This run uses the ASAP7 PDK with modified .lib files. The gates' delay, capacitance and power values were changed, so the results differ from those of the original ASAP7. The other PDK files (.lef, .gds, wire RC) are unchanged.

<file path="src/rtl/icb_arbt_pkg.sv">
// Shared ICB bus widths and arbiter helpers for the N-to-1 ICB arbiter.
package icb_arbt_pkg;

    // ICB address and data widths, common to the split and arbiter paths.
    localparam int ICB_AW = 16;
    localparam int ICB_DW = 8;

    // Arbitration policy selected by the ARBT_SCHEME parameter.
    typedef enum int unsigned {
        ARB_FIXED = 0,  // lowest valid index wins
        ARB_RR    = 1   // first valid index at or after the round-robin pointer
    } arbt_scheme_e;

    // Index width that stays at least one bit wide, so a depth or port count of 1
    // still yields a legal vector.
    function automatic int clog2_min1(input int n);
        return (n > 1) ? $clog2(n) : 1;
    endfunction

endpackage

</file>
<file path="src/rtl/sirv_gnrl_fifo.sv">
// Response-ID FIFO: holds the one-hot grant of each accepted command until
// its response has been returned.
module sirv_gnrl_fifo
    import icb_arbt_pkg::*;
#(
    parameter int DP = 2,
    parameter int DW = 4
) (
    input  logic                     clk,
    input  logic                     rst_n,
    input  logic                     push_i,
    input  logic                     pop_i,
    input  logic [DW-1:0]            wdata_i,
    output logic [DW-1:0]            rdata_o,
    output logic [$clog2(DP+1)-1:0]  count_o,
    output logic                     empty_o,
    output logic                     full_o
);

    localparam int AW = clog2_min1(DP);
    localparam int CW = $clog2(DP + 1);
    localparam logic [AW-1:0] LAST_PTR = AW'(DP - 1);
    localparam logic [CW-1:0] FULL_CNT = CW'(DP);

    logic [DW-1:0] mem_q [DP];
    logic [AW-1:0] wr_ptr_q, wr_ptr_d;
    logic [AW-1:0] rd_ptr_q, rd_ptr_d;
    logic [CW-1:0] cnt_q, cnt_d;
    logic          do_push;
    logic          do_pop;

    assign empty_o = (cnt_q == '0);
    assign full_o  = (cnt_q == FULL_CNT);

    // A pop frees a slot in the same cycle, so a full FIFO may still take a push.
    assign do_pop  = pop_i & ~empty_o;
    assign do_push = push_i & (~full_o | do_pop);

    assign wr_ptr_d = do_push ? ((wr_ptr_q == LAST_PTR) ? '0 : wr_ptr_q + AW'(1)) : wr_ptr_q;
    assign rd_ptr_d = do_pop  ? ((rd_ptr_q == LAST_PTR) ? '0 : rd_ptr_q + AW'(1)) : rd_ptr_q;

    always_comb begin
        // NOTE: every variable written in always_comb gets a default first, so no path leaves it unassigned and a latch is never inferred.
        cnt_d = cnt_q;
        case ({do_push, do_pop})
            2'b10:   cnt_d = cnt_q + CW'(1);
            2'b01:   cnt_d = cnt_q - CW'(1);
            default: cnt_d = cnt_q;
        endcase
    end

    // Pointer and occupancy registers.
    always_ff @(posedge clk or negedge rst_n) begin
        // NOTE: sequential state uses non-blocking assignments so every register samples pre-edge values regardless of statement order.
        if (!rst_n) begin
            wr_ptr_q <= '0;
            rd_ptr_q <= '0;
            cnt_q    <= '0;
        end else begin
            wr_ptr_q <= wr_ptr_d;
            rd_ptr_q <= rd_ptr_d;
            cnt_q    <= cnt_d;
        end
    end

    // Storage write; entries are only read while the count marks them live.
    always_ff @(posedge clk) begin
        // NOTE: the storage array has no reset; stale contents are never observed because the consumer masks the head with empty.
        if (do_push) begin
            mem_q[wr_ptr_q] <= wdata_i;
        end
    end

    assign rdata_o = mem_q[rd_ptr_q];
    assign count_o = cnt_q;

endmodule

</file>
<file path="src/rtl/icb_arbt.sv">
// N-to-1 ICB arbiter: merges ARBT_NUM initiator ports onto one target port,
// records each grant in a response-ID FIFO and routes responses back in order.
module icb_arbt
    import icb_arbt_pkg::*;
#(
    parameter int ARBT_NUM    = 4,
    parameter int FIFO_DP     = 2,
    parameter int ARBT_SCHEME = 1
) (
    input  logic                        clk,
    input  logic                        rst_n,

    input  logic [ARBT_NUM-1:0]         i_bus_icb_cmd_valid,
    output logic [ARBT_NUM-1:0]         i_bus_icb_cmd_ready,
    input  logic [ARBT_NUM-1:0]         i_bus_icb_cmd_read,
    input  logic [ARBT_NUM*ICB_AW-1:0]  i_bus_icb_cmd_addr,
    input  logic [ARBT_NUM*ICB_DW-1:0]  i_bus_icb_cmd_wdata,
    output logic [ARBT_NUM-1:0]         i_bus_icb_rsp_valid,
    input  logic [ARBT_NUM-1:0]         i_bus_icb_rsp_ready,
    output logic [ARBT_NUM-1:0]         i_bus_icb_rsp_err,
    output logic [ARBT_NUM*ICB_DW-1:0]  i_bus_icb_rsp_rdata,

    output logic                        o_icb_cmd_valid,
    input  logic                        o_icb_cmd_ready,
    output logic                        o_icb_cmd_read,
    output logic [ICB_AW-1:0]           o_icb_cmd_addr,
    output logic [ICB_DW-1:0]           o_icb_cmd_wdata,
    input  logic                        o_icb_rsp_valid,
    output logic                        o_icb_rsp_ready,
    input  logic                        o_icb_rsp_err,
    input  logic [ICB_DW-1:0]           o_icb_rsp_rdata
);

    localparam int PW = clog2_min1(ARBT_NUM);
    localparam int CW = $clog2(FIFO_DP + 1);
    localparam logic [PW:0]   NUM_W    = (PW + 1)'(ARBT_NUM);
    localparam logic [PW-1:0] LAST_IDX = PW'(ARBT_NUM - 1);
    localparam logic [CW-1:0] DP_CNT   = CW'(FIFO_DP);

    logic [PW-1:0]       rr_ptr_q, rr_ptr_d;
    logic                lock_q, lock_d;
    logic [ARBT_NUM-1:0] lock_grant_q, lock_grant_d;

    logic [ARBT_NUM-1:0] arb_grant;
    logic [ARBT_NUM-1:0] grant;
    logic [PW-1:0]       grant_idx;
    logic [PW:0]         pos;
    logic                found;

    logic [ARBT_NUM-1:0] head;
    logic [ARBT_NUM-1:0] fifo_rdata;
    logic [CW-1:0]       fifo_cnt;
    logic                fifo_empty;
    logic                fifo_full;
    logic                fifo_wr_ok;
    logic                cmd_hsk;
    logic                rsp_hsk;

    // Fresh arbitration: fixed priority from index 0, or round-robin from rr_ptr with wrap.
    always_comb begin
        arb_grant = '0;
        found     = 1'b0;
        pos       = '0;
        for (int i = 0; i < ARBT_NUM; i++) begin
            if (ARBT_SCHEME == int'(ARB_RR)) begin
                pos = {1'b0, rr_ptr_q} + (PW + 1)'(i);
                if (pos >= NUM_W) begin
                    pos = pos - NUM_W;
                end
            end else begin
                pos = (PW + 1)'(i);
            end
            if (!found && i_bus_icb_cmd_valid[pos[PW-1:0]]) begin
                arb_grant[pos[PW-1:0]] = 1'b1;
                found                  = 1'b1;
            end
        end
    end

    // A stalled command keeps its grant so a later, higher-priority request cannot preempt it.
    assign grant = lock_q ? lock_grant_q : arb_grant;

    // Merge the granted port's command fields and encode the grant as an index.
    always_comb begin
        o_icb_cmd_read  = 1'b0;
        o_icb_cmd_addr  = '0;
        o_icb_cmd_wdata = '0;
        grant_idx       = '0;
        for (int k = 0; k < ARBT_NUM; k++) begin
            o_icb_cmd_read  = o_icb_cmd_read | (grant[k] & i_bus_icb_cmd_read[k]);
            o_icb_cmd_addr  = o_icb_cmd_addr  | ({ICB_AW{grant[k]}} & i_bus_icb_cmd_addr[k*ICB_AW +: ICB_AW]);
            o_icb_cmd_wdata = o_icb_cmd_wdata | ({ICB_DW{grant[k]}} & i_bus_icb_cmd_wdata[k*ICB_DW +: ICB_DW]);
            grant_idx       = grant_idx | (grant[k] ? PW'(k) : '0);
        end
    end

    // Response side: head of the ID FIFO picks the single port that sees this response.
    assign head                = fifo_empty ? '0 : fifo_rdata;
    assign i_bus_icb_rsp_valid = head & {ARBT_NUM{o_icb_rsp_valid}};
    assign i_bus_icb_rsp_err   = {ARBT_NUM{o_icb_rsp_err}};
    assign i_bus_icb_rsp_rdata = {ARBT_NUM{o_icb_rsp_rdata}};
    assign o_icb_rsp_ready     = ~fifo_empty & (|(head & i_bus_icb_rsp_ready));
    assign rsp_hsk             = o_icb_rsp_valid & o_icb_rsp_ready;

    // Command side: a new command needs a free ID slot, or one being freed this cycle.
    assign fifo_wr_ok          = ~fifo_full | rsp_hsk;
    assign o_icb_cmd_valid     = (|(grant & i_bus_icb_cmd_valid)) & fifo_wr_ok;
    assign i_bus_icb_cmd_ready = grant & {ARBT_NUM{o_icb_cmd_ready & fifo_wr_ok}};
    assign cmd_hsk             = o_icb_cmd_valid & o_icb_cmd_ready;

    // Next round-robin pointer and lock state.
    always_comb begin
        rr_ptr_d = rr_ptr_q;
        if (cmd_hsk) begin
            rr_ptr_d = (grant_idx == LAST_IDX) ? '0 : grant_idx + PW'(1);
        end
        lock_d       = o_icb_cmd_valid & ~o_icb_cmd_ready;
        lock_grant_d = lock_d ? grant : '0;
    end

    // Round-robin pointer and grant lock registers.
    always_ff @(posedge clk or negedge rst_n) begin
        if (!rst_n) begin
            rr_ptr_q     <= '0;
            lock_q       <= 1'b0;
            lock_grant_q <= '0;
        end else begin
            rr_ptr_q     <= rr_ptr_d;
            lock_q       <= lock_d;
            lock_grant_q <= lock_grant_d;
        end
    end

    sirv_gnrl_fifo #(
        .DP (FIFO_DP),
        .DW (ARBT_NUM)
    ) u_rsp_id_fifo (
        .clk     (clk),
        .rst_n   (rst_n),
        .push_i  (cmd_hsk),
        .pop_i   (rsp_hsk),
        .wdata_i (grant),
        .rdata_o (fifo_rdata),
        .count_o (fifo_cnt),
        .empty_o (fifo_empty),
        .full_o  (fifo_full)
    );

    // Occupancy never exceeds the depth and the full flag agrees with the count.
    assert property (@(posedge clk) disable iff (!rst_n)
        (fifo_cnt <= DP_CNT) && (fifo_full == (fifo_cnt == DP_CNT)));

endmodule

</file>
<file path="config.mk">
export PLATFORM = asap7
export DESIGN_NAME = icb_arbt
export DESIGN_NICKNAME = d
export VERILOG_FILES = /design/src/rtl/icb_arbt_pkg.sv /design/src/rtl/sirv_gnrl_fifo.sv /design/src/rtl/icb_arbt.sv
export SDC_FILE = /design/constraint.sdc
export NUM_CORES = 1
export LEC_CHECK = 0
export BUFFER_PORTS_ARGS = -buffer_cell BUFx2_ASAP7_75t_R
export CAP_MARGIN = 10
export CORE_MARGIN = 1
export CORE_UTILIZATION = 36
export CORNER = TC
export DETAILED_ROUTE_END_ITERATION = 6
export PLACE_DENSITY_LB_ADDON = 0.2
export SKIP_LAST_GASP = 1
export SYNTH_ARGS = -nofsm -noshare
export SYNTH_HDL_FRONTEND = slang
export SYNTH_SLANG_ARGS = --single-unit
export TC_NLDM_LIB_FILES = /design/modified/asap7sc7p5t_AO_RVT_TT_nldm_211120.lib /design/modified/asap7sc7p5t_INVBUF_RVT_TT_nldm_220122.lib /design/modified/asap7sc7p5t_OA_RVT_TT_nldm_211120.lib /design/modified/asap7sc7p5t_SIMPLE_RVT_TT_nldm_211120.lib /design/modified/asap7sc7p5t_SEQ_RVT_TT_nldm_220123.lib
export TNS_END_PERCENT = 100
</file>
<file path="constraint.sdc">
# times in ps, capacitances in fF
create_clock -name clk -period 430 [get_ports clk]
set_input_delay 107.5 -clock clk [delete_from_list [all_inputs] [get_ports clk]]
set_output_delay 107.5 -clock clk [all_outputs]
set_load 5 [all_outputs]
</file>
<file path="asap7_excerpts/config.mk">
# Some lines of asap7/config.mk
# A value set with ?= is a default, which the design's own settings replace.
export DONT_USE_CELLS          = *x1p*_ASAP7* *xp*_ASAP7*
export DONT_USE_CELLS          += SDF* ICG*
export IO_PLACER_H             ?= M4
export IO_PLACER_V             ?= M5
export PLACE_DENSITY ?= 0.60
export MIN_ROUTING_LAYER       ?= M2
export MIN_CLK_ROUTING_LAYER   ?= M4
export MAX_ROUTING_LAYER       ?= M7
</file>
<file path="asap7_excerpts/tech.lef">
# Some lines of asap7/lef/asap7_tech_1x_201209.lef
LAYER M1
  TYPE ROUTING ;
  DIRECTION VERTICAL ;
  PITCH 0.036 ;
  WIDTH 0.018 ;
END M1
LAYER M2
  TYPE ROUTING ;
  DIRECTION HORIZONTAL ;
  WIDTH 0.018 ;
  PITCH 0.045 0.036 ;
END M2
LAYER M3
  TYPE ROUTING ;
  DIRECTION VERTICAL ;
  PITCH 0.036 ;
  WIDTH 0.018 ;
END M3
LAYER M4
  TYPE ROUTING ;
  DIRECTION HORIZONTAL ;
  PITCH 0.048 ;
  WIDTH 0.024 ;
END M4
LAYER M5
  TYPE ROUTING ;
  DIRECTION VERTICAL ;
  PITCH 0.048 ;
  WIDTH 0.024 ;
END M5
LAYER M6
  TYPE ROUTING ;
  DIRECTION HORIZONTAL ;
  PITCH 0.064 ;
  WIDTH 0.032 ;
END M6
LAYER M7
  TYPE ROUTING ;
  DIRECTION VERTICAL ;
  PITCH 0.064 ;
  WIDTH 0.032 ;
  TYPE ROUTING ;
  DIRECTION VERTICAL ;
END M7
# Some lines of asap7/lef/asap7sc7p5t_28_R_1x_220121a.lef
SITE asap7sc7p5t
  CLASS CORE ;
  SIZE 0.054 BY 0.270 ;
END asap7sc7p5t
</file>
<file path="asap7_excerpts/setRC.tcl">
# Some lines of asap7/setRC.tcl
# kohm/um and fF/um, for estimates until the routed wires are extracted.
set_layer_rc -layer M2 -resistance 4.62311E-02 -capacitance 1.84542E-01
set_layer_rc -layer M3 -resistance 3.63251E-02 -capacitance 1.53955E-01
set_layer_rc -layer M4 -resistance 2.03083E-02 -capacitance 1.89434E-01
set_layer_rc -layer M5 -resistance 1.93005E-02 -capacitance 1.71593E-01
set_layer_rc -layer M6 -resistance 1.18619E-02 -capacitance 1.76146E-01
set_layer_rc -layer M7 -resistance 1.25311E-02 -capacitance 1.47030E-01
set_wire_rc -signal -resistance 3.23151E-02 -capacitance 1.73323E-01
set_wire_rc -clock -resistance 5.13971E-02 -capacitance 1.44549E-01
</file>
<file path="asap7_excerpts/modified/cells.lib">
/* Modified .lib (not the original ASAP7 values) */
/* An excerpt, not the whole library; the values are the modified ones that the flow read. It holds,
   for a selection of cell families, the type with the most instances after synthesis (run 1). It
   also covers part of the worst setup path after layout (run 1). Some of that path's arcs have
   their delay table, with only the index points near the path's slews and loads. Of an arc's
   conditions, only those that set its delay on the path are kept. Further tables are examples, with
   their first few index points only. Units and nominal conditions, the same in each file, are given
   once. Everything else is left out. */
/* /design/modified/asap7sc7p5t_AO_RVT_TT_nldm_211120.lib (modified) */
library (asap7sc7p5t_AO_RVT_TT_nldm_211120) {
  delay_model : table_lookup;
  capacitive_load_unit (1,ff);
  leakage_power_unit : "1pW";
  time_unit : "1ps";
  voltage_unit : "1V";
  nom_voltage : 0.7;
  lu_table_template (delay_template_7x7_x1) {
    variable_1 : input_net_transition;
    variable_2 : total_output_net_capacitance;
  }
  power_lut_template (power_template_7x7_x1) {
    variable_1 : input_transition_time;
    variable_2 : total_output_net_capacitance;
  }
  cell (AO21x1_ASAP7_75t_R) {
    area : 0.08748;
    leakage_power () {
      value : 173.506;
    }
    pin (Y) {
      direction : output;
      function : "(A1 * A2) + (B)";
      max_capacitance : 46.08;
      internal_power () {
        related_pin : "B";
        when : "(!A1 * !A2)";
        rise_power (power_template_7x7_x1) {
          index_1 ("5, 10");
          index_2 ("0.72, 1.44, 2.88");
          values ( \
            "0.18193, 0.189227, 0.195201", \
            "0.174442, 0.181327, 0.18752" \
          );
        }
      }
    }
    pin (A1) {
      direction : input;
      capacitance : 0.572706;
    }
    pin (A2) {
      direction : input;
      capacitance : 0.587121;
    }
    pin (B) {
      direction : input;
      capacitance : 0.587859;
    }
  }
  cell (AO21x2_ASAP7_75t_R) {
    area : 0.10206;
    pin (Y) {
      direction : output;
      function : "(A1 * A2) + (B)";
      max_capacitance : 92.16;
      timing () {
        related_pin : "B";
        timing_sense : positive_unate;
        timing_type : combinational;
        when : "(!A1 * A2)";
        cell_rise (delay_template_7x7_x1) {
          index_1 ("10, 20");
          index_2 ("1.44, 2.88, 5.76");
          values ( \
            "18.1453, 21.5715, 27.7696", \
            "21.5204, 24.9191, 31.1521" \
          );
        }
      }
    }
    pin (A1) {
      direction : input;
      capacitance : 0.573029;
    }
    pin (A2) {
      direction : input;
      capacitance : 0.588954;
    }
    pin (B) {
      direction : input;
      capacitance : 0.589619;
    }
  }
}
/* /design/modified/asap7sc7p5t_INVBUF_RVT_TT_nldm_220122.lib (modified) */
library (asap7sc7p5t_INVBUF_RVT_TT_nldm_211120) {
  lu_table_template (delay_template_7x7_x1) {
    variable_1 : input_net_transition;
    variable_2 : total_output_net_capacitance;
  }
  power_lut_template (power_template_7x7_x1) {
    variable_1 : input_transition_time;
    variable_2 : total_output_net_capacitance;
  }
  cell (BUFx2_ASAP7_75t_R) {
    area : 0.0729;
    leakage_power () {
      value : 188.268;
    }
    pin (Y) {
      direction : output;
      function : "A";
      max_capacitance : 92.16;
      internal_power () {
        related_pin : "A";
        rise_power (power_template_7x7_x1) {
          index_1 ("5, 10, 20");
          index_2 ("1.44, 2.88, 5.76");
          values ( \
            "0.345848, 0.362387, 0.377322", \
            "0.338595, 0.35376, 0.370673", \
            "0.323496, 0.333178, 0.344037" \
          );
        }
      }
    }
    pin (A) {
      direction : input;
      capacitance : 0.667849;
    }
  }
  cell (BUFx6f_ASAP7_75t_R) {
    area : 0.1458;
    pin (Y) {
      direction : output;
      function : "A";
      max_capacitance : 184.32;
      timing () {
        related_pin : "A";
        timing_sense : positive_unate;
        timing_type : combinational;
        cell_fall (delay_template_7x7_x1) {
          index_1 ("10, 20, 40");
          index_2 ("5.76, 11.52, 23.04");
          values ( \
            "24.7209, 29.3925, 37.7271", \
            "29.1138, 33.7859, 42.1007", \
            "36.7069, 41.5412, 49.9243" \
          );
        }
      }
    }
    pin (A) {
      direction : input;
      capacitance : 1.50359;
    }
  }
  cell (INVx1_ASAP7_75t_R) {
    area : 0.04374;
    leakage_power () {
      value : 120.735;
    }
    pin (Y) {
      direction : output;
      function : "!A";
      max_capacitance : 46.08;
      timing () {
        related_pin : "A";
        timing_sense : negative_unate;
        timing_type : combinational;
        cell_rise (delay_template_7x7_x1) {
          index_1 ("5, 10, 20");
          index_2 ("0.72, 1.44");
          values ( \
            "6.28551, 8.95554", \
            "7.91642, 10.5705", \
            "10.5498, 13.8944" \
          );
        }
      }
    }
    pin (A) {
      direction : input;
      capacitance : 0.712917;
    }
  }
}
/* /design/modified/asap7sc7p5t_OA_RVT_TT_nldm_211120.lib (modified) */
library (asap7sc7p5t_OA_RVT_TT_nldm_211120) {
  lu_table_template (delay_template_7x7_x1) {
    variable_1 : input_net_transition;
    variable_2 : total_output_net_capacitance;
  }
  cell (OA21x2_ASAP7_75t_R) {
    area : 0.10206;
    leakage_power () {
      value : 307.632;
    }
    pin (Y) {
      direction : output;
      function : "(A1 * B) + (A2 * B)";
      max_capacitance : 92.16;
      timing () {
        related_pin : "B";
        timing_sense : positive_unate;
        timing_type : combinational;
        when : "(A1 * !A2)";
        cell_rise (delay_template_7x7_x1) {
          index_1 ("10, 20");
          index_2 ("1.44, 2.88, 5.76");
          values ( \
            "32.5799, 37.7998, 46.8779", \
            "35.83, 41.0416, 50.1031" \
          );
        }
      }
    }
    pin (A1) {
      direction : input;
      capacitance : 0.759917;
    }
    pin (A2) {
      direction : input;
      capacitance : 0.801301;
    }
    pin (B) {
      direction : input;
      capacitance : 0.784536;
    }
  }
}
/* /design/modified/asap7sc7p5t_SIMPLE_RVT_TT_nldm_211120.lib (modified) */
library (asap7sc7p5t_SIMPLE_RVT_TT_nldm_211120) {
  lu_table_template (delay_template_7x7_x1) {
    variable_1 : input_net_transition;
    variable_2 : total_output_net_capacitance;
  }
  cell (AND3x1_ASAP7_75t_R) {
    area : 0.08748;
    leakage_power () {
      value : 174.315;
    }
    pin (Y) {
      direction : output;
      function : "(A * B * C)";
      max_capacitance : 46.08;
    }
    pin (A) {
      direction : input;
      capacitance : 0.660526;
    }
    pin (B) {
      direction : input;
      capacitance : 0.619377;
    }
    pin (C) {
      direction : input;
      capacitance : 0.618565;
    }
  }
  cell (AND4x1_ASAP7_75t_R) {
    area : 0.10206;
    pin (Y) {
      direction : output;
      function : "(A * B * C * D)";
      max_capacitance : 46.08;
      timing () {
        related_pin : "A";
        timing_sense : positive_unate;
        timing_type : combinational;
        cell_rise (delay_template_7x7_x1) {
          index_1 ("10, 20, 40");
          index_2 ("1.44, 2.88");
          values ( \
            "52.3403, 63.808", \
            "56.5995, 68.113", \
            "65.2435, 76.7658" \
          );
        }
      }
    }
    pin (A) {
      direction : input;
      capacitance : 0.665974;
    }
    pin (B) {
      direction : input;
      capacitance : 0.618824;
    }
    pin (C) {
      direction : input;
      capacitance : 0.61522;
    }
    pin (D) {
      direction : input;
      capacitance : 0.635912;
    }
  }
  cell (NAND2x1_ASAP7_75t_R) {
    area : 0.08748;
    leakage_power () {
      value : 150.539;
    }
    pin (Y) {
      direction : output;
      function : "(!A) + (!B)";
      max_capacitance : 46.08;
    }
    pin (A) {
      direction : input;
      capacitance : 1.24763;
    }
    pin (B) {
      direction : input;
      capacitance : 1.24782;
    }
  }
  cell (NAND2x2_ASAP7_75t_R) {
    area : 0.1458;
    pin (Y) {
      direction : output;
      function : "(!A) + (!B)";
      max_capacitance : 92.16;
      timing () {
        related_pin : "A";
        timing_sense : negative_unate;
        timing_type : combinational;
        cell_rise (delay_template_7x7_x1) {
          index_1 ("10, 20, 40, 80");
          index_2 ("1.44, 2.88, 5.76");
          values ( \
            "16.6821, 20.8447, 29.0371", \
            "21.7481, 25.9791, 34.1049", \
            "29.4547, 35.1439, 44.5997", \
            "40.1752, 48.207, 60.9464" \
          );
        }
      }
    }
    pin (A) {
      direction : input;
      capacitance : 2.42178;
    }
    pin (B) {
      direction : input;
      capacitance : 2.5698;
    }
  }
  cell (NOR3x1_ASAP7_75t_R) {
    area : 0.16038;
    leakage_power () {
      value : 238.899;
    }
    pin (Y) {
      direction : output;
      function : "(!A * !B * !C)";
      max_capacitance : 46.08;
      timing () {
        related_pin : "A";
        timing_sense : negative_unate;
        timing_type : combinational;
        cell_rise (delay_template_7x7_x1) {
          index_1 ("5, 10, 20");
          index_2 ("0.72, 1.44, 2.88");
          values ( \
            "8.61355, 11.422, 16.8774", \
            "9.87949, 12.7659, 18.1807", \
            "12.1325, 15.4518, 20.8898" \
          );
        }
      }
    }
    pin (A) {
      direction : input;
      capacitance : 1.67112;
    }
    pin (B) {
      direction : input;
      capacitance : 1.62333;
    }
    pin (C) {
      direction : input;
      capacitance : 1.5687;
    }
  }
  cell (OR2x2_ASAP7_75t_R) {
    area : 0.08748;
    leakage_power () {
      value : 249.309;
    }
    pin (Y) {
      direction : output;
      function : "(A) + (B)";
      max_capacitance : 92.16;
      timing () {
        related_pin : "A";
        timing_sense : positive_unate;
        timing_type : combinational;
        cell_rise (delay_template_7x7_x1) {
          index_1 ("5, 10, 20");
          index_2 ("1.44, 2.88");
          values ( \
            "22.8019, 26.9597", \
            "24.9761, 29.1535", \
            "29.126, 33.2495" \
          );
        }
      }
    }
    pin (A) {
      direction : input;
      capacitance : 0.663799;
    }
    pin (B) {
      direction : input;
      capacitance : 0.682201;
    }
  }
  cell (TIEHIx1_ASAP7_75t_R) {
    area : 0.04374;
    leakage_power () {
      value : 1.36786;
    }
    pin (H) {
      direction : output;
      function : "1";
    }
  }
  cell (XNOR2x2_ASAP7_75t_R) {
    area : 0.16038;
    leakage_power () {
      value : 430.497;
    }
    pin (Y) {
      direction : output;
      function : "(A * B) + (!A * !B)";
      max_capacitance : 92.16;
      timing () {
        related_pin : "A";
        timing_sense : positive_unate;
        timing_type : combinational;
        when : "B";
        cell_rise (delay_template_7x7_x1) {
          index_1 ("5, 10");
          index_2 ("1.44, 2.88, 5.76");
          values ( \
            "24.3551, 28.4654, 35.524", \
            "25.6392, 29.7489, 36.809" \
          );
        }
      }
    }
    pin (A) {
      direction : input;
      capacitance : 1.08937;
    }
    pin (B) {
      direction : input;
      capacitance : 1.05319;
    }
  }
}
/* /design/modified/asap7sc7p5t_SEQ_RVT_TT_nldm_220123.lib (modified) */
library (asap7sc7p5t_SEQ_RVT_TT_nldm_220123) {
  lu_table_template (delay_template_7x7) {
    variable_1 : input_net_transition;
    variable_2 : total_output_net_capacitance;
  }
  power_lut_template (passive_power_template_7x1) {
    variable_1 : input_transition_time;
  }
  cell (DFFASRHQNx1_ASAP7_75t_R) {
    area : 0.37908;
    leakage_power () {
      value : 516.513;
    }
    pin (QN) {
      direction : output;
      function : "IQN";
      max_capacitance : 46.08;
      timing () {
        related_pin : "CLK";
        timing_sense : non_unate;
        timing_type : rising_edge;
        cell_fall (delay_template_7x7) {
          index_1 ("20, 40, 80");
          index_2 ("0.72, 1.44, 2.88");
          values ( \
            "56.2375, 61.9526, 70.8601", \
            "61.7823, 67.5043, 76.4144", \
            "69.8173, 75.5581, 84.4708" \
          );
        }
      }
    }
    pin (CLK) {
      direction : input;
      capacitance : 0.555479;
      internal_power () {
        when : "(!D * !RESETN * !SETN * !QN)";
        rise_power (passive_power_template_7x1) {
          index_1 ("5, 10");
          values ( \
            "0.456594, 0.451625" \
          );
        }
      }
    }
    pin (D) {
      direction : input;
      capacitance : 0.674015;
    }
    pin (RESETN) {
      direction : input;
      capacitance : 0.887748;
    }
    pin (SETN) {
      direction : input;
      capacitance : 1.29534;
    }
    ff (IQN,IQNN) {
      clear : "!SETN";
      clocked_on : "CLK";
      next_state : "!D";
      preset : "!RESETN";
    }
  }
}
</file>
(results with the modified .lib)
# ---- After elaboration in Yosys (flattened, before gate mapping)
# Memories as Yosys holds them, arrays and structs flattened.
# Cells that the tools add are included.
# Widths: inputs -> output; s select.
dict set report word_totals {
  ramBits 8
  memories 1
  output_inout_bits 71
  regBits 11
  word_cells 131
}
dict set report op_classes {
  bitwise_logic 43
  n_lt_le_gt_ge 12
  n_addsub 12
  n_reduce_logical 14
  muxes 39
  eq_ne 4
}
# name depth width read_ports rd_clocked_by_memory_dff write_ports line
set mem_list {}
lappend mem_list {u_rsp_id_fifo.mem_q 2 4 1 0 1 sirv_gnrl_fifo.sv:25} ;# logic [DW-1:0] mem_q [DP];
# cell count
set op_table {}
lappend op_table {{$and 16x16->16} 4}
lappend op_table {{$or 16x16->16} 3}
lappend op_table {{$and 8x8->8} 4}
lappend op_table {{$mux 4} 7}
lappend op_table {{$or 8x8->8} 3}
lappend op_table {{$and 4x4->4} 4}
lappend op_table {{$mux 1} 16}
lappend op_table {{$mux 2} 7}
lappend op_table {{$and 1x1->1} 12}
lappend op_table {{$lt 2x3->1 const B} 4}
lappend op_table {{$or 4x4->4} 3}
lappend op_table {{$sub 2x1->2 const B} 5}
lappend op_table {{$ge 3x3->1 const B} 3}
lappend op_table {{$bmux 1 s2} 4}
lappend op_table {{$demux 1 s2} 4}
lappend op_table {{$ge 2x1->1 const B} 4}
lappend op_table {{$reduce_or 4->1} 2}
lappend op_table {{$logic_and 1x1->1} 7}
lappend op_table {{$add 2x2->3 const B} 2}
lappend op_table {{$eq 2x2->1 const B} 3}
lappend op_table {{$or 1x1->1} 5}
lappend op_table {{$add 2x1->2 const B} 2}
lappend op_table {{$pmux 2 s2} 1}
lappend op_table {{$add 2x1->3 const B} 1}
lappend op_table {{9 further kinds} 14}

# ---- Logic depth before layout (Yosys ltp)
# Gate-level depths: netlist (run 1).
dict set report logic_depth {
  depth_word 22
  ltp_mapped 10
  depth_no_buf 7
}

# ---- By module
# Synthesis (run 1) repeated with hierarchy kept, for this count alone.
dict set report hier_totals {
  hier_cells 243
  area_unflattened_um2 28.664
}
# mod instances cells_each seq_area_each_um2 area_per_inst_um2
set modules_own_cells {}
lappend modules_own_cells {icb_arbt 1 175 2.654 19.610}
lappend modules_own_cells {sirv_gnrl_fifo 1 68 3.849 9.054}

# ---- Worst setup path before layout (run 1)
# No wires, ideal clock.
dict set report synth_path {
  path_type {register to output}
  from {reg rr_ptr_q[0]}
  to {out o_icb_cmd_addr[10]}
  path_stages_with_launch 10
  required_ps 322.5
  setup_slack_ps -54.2
  arrival_time_ps 376.7
  cell_sequence {DFFASRHQNx1 BUFx6f AND2x2 AO211x2 OA21x2 OR3x1 OA21x2 BUFx2 BUFx2 AO21x1}
}
dict set report synth_via {
  elab_chain_len 19
  word_cells_on_any_way 67
  cone_classes {add/sub (7); order compare (12); mux (28); bitwise (10); reduce/logical (10)}
}
# element line
set synth_lines {}
lappend synth_lines {{start: declaration} icb_arbt.sv:40} ;# logic [PW-1:0] rr_ptr_q, rr_ptr_d;
lappend synth_lines {{start signal: assignment} icb_arbt.sv:128} ;# rr_ptr_q <= rr_ptr_d;
lappend synth_lines {{parallel branches: the longest is 13 deep, another holds $add 2x1->3} n/a}
lappend synth_lines {{$mux 4 *} icb_arbt.sv:73} ;# if (!found && i_bus_icb_cmd_valid[pos[PW-1:0]]) begin
lappend synth_lines {{$mux 4 *} icb_arbt.sv:81} ;# assign grant = lock_q ? lock_grant_q : arb_grant;
lappend synth_lines {{$and 16x16->16} icb_arbt.sv:91} ;# o_icb_cmd_addr = o_icb_cmd_addr | ({ICB_AW{grant[k]}} & i_bus_icb_cmd_addr[k*ICB_AW +: ICB_AW]);
lappend synth_lines {{$or 16x16->16 (2 in a row)} icb_arbt.sv:91}
lappend synth_lines {{$or 16x16->16 *} icb_arbt.sv:91}
lappend synth_lines {{end: declaration} icb_arbt.sv:26} ;# output logic [ICB_AW-1:0] o_icb_cmd_addr,
# Every way passes the cells marked *. The select of a mux whose other input is x is not followed.

# ---- Final worst setup path (run 1)
dict set report layout_path {
  from {reg rr_ptr_q[0]}
  to {out o_icb_cmd_addr[4]}
}
# The elaborated chain is that of the path after synthesis.

# ---- The excerpt's cells in the synthesized netlist (run 1)
# lib_cell count area_um2
set synth_cells_by_type {}
lappend synth_cells_by_type {BUFx2 48 3.499}
lappend synth_cells_by_type {AO21x1 36 3.149}
lappend synth_cells_by_type {INVx1 19 0.831}
lappend synth_cells_by_type {AND3x1 18 1.575}
lappend synth_cells_by_type {OA21x2 16 1.633}
lappend synth_cells_by_type {DFFASRHQNx1 11 4.170}
lappend synth_cells_by_type {NAND2x1 7 0.612}
lappend synth_cells_by_type {NAND2x2 5 0.729}
lappend synth_cells_by_type {XNOR2x2 4 0.642}
lappend synth_cells_by_type {BUFx6f 4 0.583}
lappend synth_cells_by_type {NOR3x1 2 0.321}
lappend synth_cells_by_type {AND4x1 2 0.204}
lappend synth_cells_by_type {OR2x2 2 0.175}
lappend synth_cells_by_type {TIEHIx1 1 0.044}
lappend synth_cells_by_type {{types not in the excerpt (20)} 70 11.329}
lappend synth_cells_by_type {total 245 29.495}

# ---- Slew, load and delay along the final worst setup path (run 1)
# Loads are pin plus wire capacitance. Wire resistance can move a delay away from a plain table lookup.
dict set report layout_launch {
  path_type {register to output}
  launch_clk_at_ps 62.3
}
# lib_cell arc edge_in_out input_wire_delay_ps in_slew_ps load_fF arc_delay_ps
set layout_arcs {}
lappend layout_arcs {DFFASRHQNx1 {CLK -> QN} {rise -> fall} 0.0 48.5 2.50 75.7}
lappend layout_arcs {BUFx6f {A -> Y} {fall -> fall} 0.2 35.3 9.33 37.6}
lappend layout_arcs {NAND2x2 {A -> Y} {fall -> rise} 0.6 20.8 2.01 23.7}
lappend layout_arcs {AND4x1 {A -> Y} {rise -> rise} 0.1 30.7 1.65 62.8}
lappend layout_arcs {AO21x1 {A2 -> Y} {rise -> rise} 0.2 37.9 0.89 26.6}
lappend layout_arcs {OA21x2 {B -> Y} {rise -> rise} 0.1 13.5 4.68 44.4}
lappend layout_arcs {BUFx6f {A -> Y} {rise -> rise} 0.4 38.0 10.26 35.7}
lappend layout_arcs {AO222x2 {A2 -> Y} {rise -> rise} 3.4 28.8 0.75 31.3}
lappend layout_arcs {AO21x2 {B -> Y} {rise -> rise} 0.1 11.4 1.26 18.1}
lappend layout_arcs {BUFx2 {A -> Y} {rise -> rise} 0.2 12.3 5.22 34.4}
dict set report layout_capture {
  arrival_time_ps 458.4
  required_ps 322.5
  setup_slack_ps -135.9
}

(results with the modified .lib)
==> results of run 1 <==
==> cells by family after synthesis <==
| group | after synthesis |
|---|---|
| buffers and inverters | 76 |
| DFF | 19 |
| AOI/OAI and AO/OA | 90 |
| other | 1 |
| xor gates and xnor gates | 5 |
| and+or+nand+nor | 54 |
==> metrics by stage <==
stage | hold WS, ps | cells | instance area [sq um] | setup WS [ps]
3_5_place_dp | 65.1 | 448 | 42.9 | -112
6_report | 44.4 | 472 | 46.2 | -136
4_1_cts | 44.4 | 461 | 45.0 | -135
3_3_place_gp | 64.7 | 448 | 42.9 | -110
2_1_floorplan | 63.2 | 255 | 31.2 | -36.4
5_1_grt | 44.5 | 472 | 46.2 | -149
==> critical path, delay by kind of cell (launching register included) <==
family                 cells  cell delay [ps]
AOI/OAI and AO/OA          4              120
DFF                        1               76
and+or+nand+nor            2               87
buffers and inverters      3              108
==> area by class of cell <==
type	instances	share of cell area
well taps	66	0.0416
inverters	20	0.0192
flip-flops and latches	19	0.141
clock buffers	3	0.00473
multi-input cells	149	0.412
tie cells	11	0.0104
repair buffers	203	0.370
clock inverters	1	0.00158
==> state kept, by name, summed over array words and instances (netlist names) <==
register	count
u_rsp_id_fifo.wr_ptr_q	1
rr_ptr_q	2
lock_grant_q	4
u_rsp_id_fifo.rd_ptr_q	1
lock_q	1
u_rsp_id_fifo.count_o	2
u_rsp_id_fifo.mem_q	8
==> what timing repair did <==
item | CTS | global route
pin swaps | 13 | 10
setup endpoints to repair | 48 | 48
endpoints found under the hold margin | 0 | 0
hold buffers | 0 | 0
gates resized for setup | 25 | 9
gates cloned | 2 | 0
setup buffers | 7 | 11
==> cell usage after synthesis, types with 3 or more instances <==
master / instances
AND2x2: 9
AND3x1: 18
AO21x1: 36
AO222x2: 25
AO32x1: 3
BUFx2: 48
BUFx3: 3
BUFx6f: 4
DFFASRHQNx1: 11
DFFHQNx1: 8
INVx1: 19
NAND2x1: 7
NAND2x2: 5
OA21x2: 16
OAI21x1: 4
XNOR2x2: 4
==> metal layers <==
layer  routed length [microns]  track usage  vias up
M7                           0            0        -
M6                           1      0.00157        0
M5                          69       0.0386       10
M4                         130       0.0378      105
M3                         389        0.160      235
M2                         334        0.188     1548
M1                           -            -     1176
==> worst max-delay path by stage <==
stage | slack, ps | from | depth (start not counted) | endpoint
3_3_place_gp | -110 | i_bus_icb_cmd_valid[0] | 9 | o_icb_cmd_addr[4]
5_1_grt | -149 | rr_ptr_q[0] | 9 | o_icb_cmd_addr[4]
6_report | -136 | rr_ptr_q[0] | 9 | o_icb_cmd_addr[4]
4_1_cts | -135 | rr_ptr_q[0] | 9 | o_icb_cmd_addr[4]
3_5_place_dp | -112 | i_bus_icb_cmd_valid[0] | 9 | o_icb_cmd_addr[4]
2_1_floorplan | -36 | rr_ptr_q[0] | 9 | o_icb_cmd_addr[1]
==> impl_metrics.ini, run 1 <==
[critical_path]
reg2reg_to = u_rsp_id_fifo.count_o[1]
critPathCaptureType = output pin
startpoint_type = register
critPathSlowestCell = DFFASRHQNx1
path_class = register to output pin
critical_path.max_fanout = 14
timing.rr.start = rr_ptr_q[1]
arrival_ps = 458
slowest_delay_ps = 76
rr_worst_depth = 11
r2r_slack_ps = -73
crit_chain = BUFx6f > NAND2x2 > AND4x1 > AO21x1 > OA21x2 > BUFx6f > AO222x2 > AO21x2 > BUFx2
cpMostUsedCell = BUFx6f
crit_required_ps = 323

[logic_synthesis]
yosys.area_share.xor_xnor = 0.0272
syn_area_per_cell_sq_um = 0.120
synth-seq-cells = 19
ys_warn_count = 1
yosys.area.top_type = AO222x2
async_reset_ff_frac = 0.579
syn_area_sq_um = 29.5
ys_seq_area_frac = 0.220
synth-compound-area-share = 0.377
synth_fa_ha_area_frac = 0
synth_area_leaders = AO222x2 15%, DFFASRHQNx1 14%, BUFx2 12%, AO21x1 11%, DFFHQNx1 7.9%
synth_comb_area_leader = compound AO/OA/AOI/OAI gates
synthSimpleGateAreaFrac = 0.188
netlist_instances = 245
synth-main-ff-cell = DFFASRHQNx1
yosys.area.top_type_share = 0.148
synth.distinct_cells = 34

[sta]
setup_slack_ps = -136
slew_headroom = 0.746
rsz0062_at_grt = true
fin_skew_ps = 7.42
hold_viol = 0
drv_slew = 0
fin_crit_sh = 1.32
setup_viol = 44
tns_ps = -4740
fin_crit_ps = 566
fmax_ghz = 1.77
worst_pin_slew_ps = 81.4

[grt]
grt_overflow = 0
grt_pass1_wl_mm = 1.39
grt_pass1_vias = 2853
grt_usage = 0.0863
grt_max_degree = 22

[die]
coreArea_sq_um = 80.4
start_util = 0.367
ioPinCount = 192
die-height_microns = 11.1
die_w_microns = 11.1
die_area_sq_um = 122
rows = 33

[clock_network]
path_clk_slew_ps = 51
cts_htree_levels = 1
cts_sinks = 19
cts_tree = done
cts_root_buffer = BUFx2
clock_path_buffers = 2
clk_latency_ps = 64
cts_made_buffers = 3

[layout]
antenna_cells = 0
layout_commonest_cell = BUFx2
fillers = 433
drive_gt1_frac = 0.759
fin_util = 0.575
layout_common_cells = 144 x BUFx2, 38 x BUFx3, 25 x AO222x2
fin_nets = 528
register_area_sq_um = 6.50
multi_input_area_sq_um = 19.0
area_growth_pct = 56.7

[flow_run]
max_cap_viol_count = 0

[detailed_routing]
wire_per_inst_microns = 1.96
drc = 0
vias = 3074
drt_wl_total_microns = 925
drtAntennaViolNets = 0
via_per_inst = 6.51
drtIter0Drc = 51
dr.pass1.iters = 4

[status]
violations = negative setup slack
status = finished with violations

[place]
gp_congestion = 0.542
io_buffer_count = 146
dp_hpwl_microns = 748

[min_path]
hold_path.class = input pin to asynchronous set/reset pin
Power of run 1 is not shown: default switching activity piles up to over one toggle a cycle in this logic, so the estimate is an artifact.
==> run 2: changes to the inputs <==
==> constraint.sdc (replaced) <==
# times in ps, capacitances in fF
create_clock -name clk -period 430 [get_ports clk]
set_input_delay 107.5 -clock clk [delete_from_list [all_inputs] [get_ports clk]]
set_output_delay 107.5 -clock clk [all_outputs]
set_load 2 [all_outputs]
(results with the modified .lib)
==> impl_metrics.ini, run 2 (synthesis results as in run 1) <==
[power_and_ir_drop]
p_leak_uw = 0.0557
power.total_uw = 1280
power.density_nw_per_um2 = 29400
ir_drop_mv = 5.69

[sta]
fin_skew_ps = 5.38
slew_headroom = 0.753
fin_crit_ps = 581
setup_slack_ps = -151
hold_slack_ps = 47.8
worst_pin_slew_ps = 79.1
drv_slew = 0
rsz0062_at_grt = true
fin_crit_sh = 1.35
fmax_ghz = 1.72
setup_viol = 48
hold_viol = 0

[clock_network]
clock_path_buffers = 2
clk_latency_ps = 61
cts_root_buffer = BUFx2
cts-hold-fix-buffers = 0
cts_sinks = 19
path_clk_slew_ps = 45
cts_made_buffers = 3
cts_tree = done
cts_htree_levels = 1

[place]
io_buffer_count = 146
dp_cells = 446
dp_hpwl_microns = 755
gp_congestion = 0.564

[grt]
grt_pass1_wl_mm = 1.39
grt_usage = 0.0884
grt_max_degree = 21
gr-usage-m4 = 0.0335
grt_pass1_vias = 3016
grt_use_m2 = 0.167
grt_util_m3 = 0.175
grt-busiest-layer = M3
grt_overflow = 0

[layout]
antenna_cells = 0
largest_register_ff_count = 8
fin_cells = 461
layout_common_cells = 144 x BUFx2, 38 x BUFx3, 36 x AO21x1
layout_commonest_cell = BUFx2
regMostFlops = u_rsp_id_fifo.mem_q
fin_util = 0.542
fin_nets = 517
fillers = 429
area_growth_pct = 47.8
drive_gt1_frac = 0.686
reg_top3 = u_rsp_id_fifo.mem_q: 8 flops, lock_grant_q: 4 flops

[detailed_routing]
dr.pass1.iters = 3
drc = 0
drtAntennaViolNets = 0
drt_wl_total_microns = 947
wire_per_inst_microns = 2.05
drtIter0Drc = 75
vias = 3046
via_per_inst = 6.61

[die]
ioPinCount = 192
die_w_microns = 11.1
die_area_sq_um = 122
rows = 33
start_util = 0.367
die-height_microns = 11.1
coreArea_sq_um = 80.4

[critical_path]
arrival_ps = 474
critical_path.max_fanout = 13
crit_required_ps = 323
critPathCaptureType = output pin
path_class = register to output pin
startpoint_type = register

[flow_run]
max_cap_viol_count = 0

[min_path]
hold_path.class = input pin to asynchronous set/reset pin

[status]
violations = negative setup slack
status = finished with violations
==> run 2: layout make-up <==
| type | instances | area (sq um) | share of cell area |
|---|---|---|---|
| clock buffer | 4 | 0.292 | 0.00669 |
| inverter | 20 | 0.889 | 0.0204 |
| multi-input combinational | 150 | 18.1 | 0.415 |
| sequential | 19 | 6.50 | 0.149 |
| tap | 66 | 1.92 | 0.0442 |
| tie | 11 | 0.481 | 0.0110 |
| timing repair buffer | 191 | 15.4 | 0.353 |
==> run 2: report_power, final <==
part           leakage (uW)  switching [uW]  internal, uW
Sequential          0.00654            23.6           150
Combinational        0.0488             349           722
Clock              0.000377            18.0          18.8
Total                0.0557             391           891
==> run 2: through the flow <==
stage          TNS (ps)  cell area (sq um)  worst slack [ps]
2_1_floorplan      -865               30.3             -28.4
5_1_grt           -6061               43.6              -163
3_3_place_gp      -4549               41.6              -115
4_1_cts           -5123               43.0              -150
6_report          -5438               43.6              -151
3_5_place_dp      -4572               41.6              -116
==> run 2: critical path, cell delays in order (launching register included) <==
cell and delay [ps]:
DFFASRHQNx1 74, BUFx6f 36, BUFx6f 27, NAND2x2 20
AND3x2 62, OR3x1 27, OA21x2 43, BUFx6f 35
AO222x2 32, AO21x1 20, BUFx2 30
==> run 2: per-layer routing <==
metal,wire [microns],part of all wire
M7,0,0
M6,0,0
M5,123,0.13
M4,89,0.094
M3,419,0.44
M2,314,0.33
==> run 2: repair_timing <==
action / CTS / global route
gates resized for setup: 18 / 6
pin swaps: 7 / 9
setup buffers: 4 / 3
cloned: 4 / 1
endpoints found under the setup margin: 48 / 48
==> run 2: final timing paths <==
check                                          startpoint                   endpoint  slack, ps  cells past startpoint
worst min-delay path                                rst_n   u_rsp_id_fifo.count_o[1]         48                      1
worst max-delay path                          rr_ptr_q[0]         o_icb_cmd_wdata[2]       -151                     10
worst min register to register  u_rsp_id_fifo.mem_q[1][3]  u_rsp_id_fifo.mem_q[1][3]         64                      2
min in group clk                u_rsp_id_fifo.mem_q[1][3]  u_rsp_id_fifo.mem_q[1][3]         64                      2
max in group asynchronous                           rst_n     u_rsp_id_fifo.wr_ptr_q        360                      1
worst max register to register                rr_ptr_q[0]  u_rsp_id_fifo.mem_q[1][2]        -88                     12
Note: power is estimated with default switching activity, not from simulation.
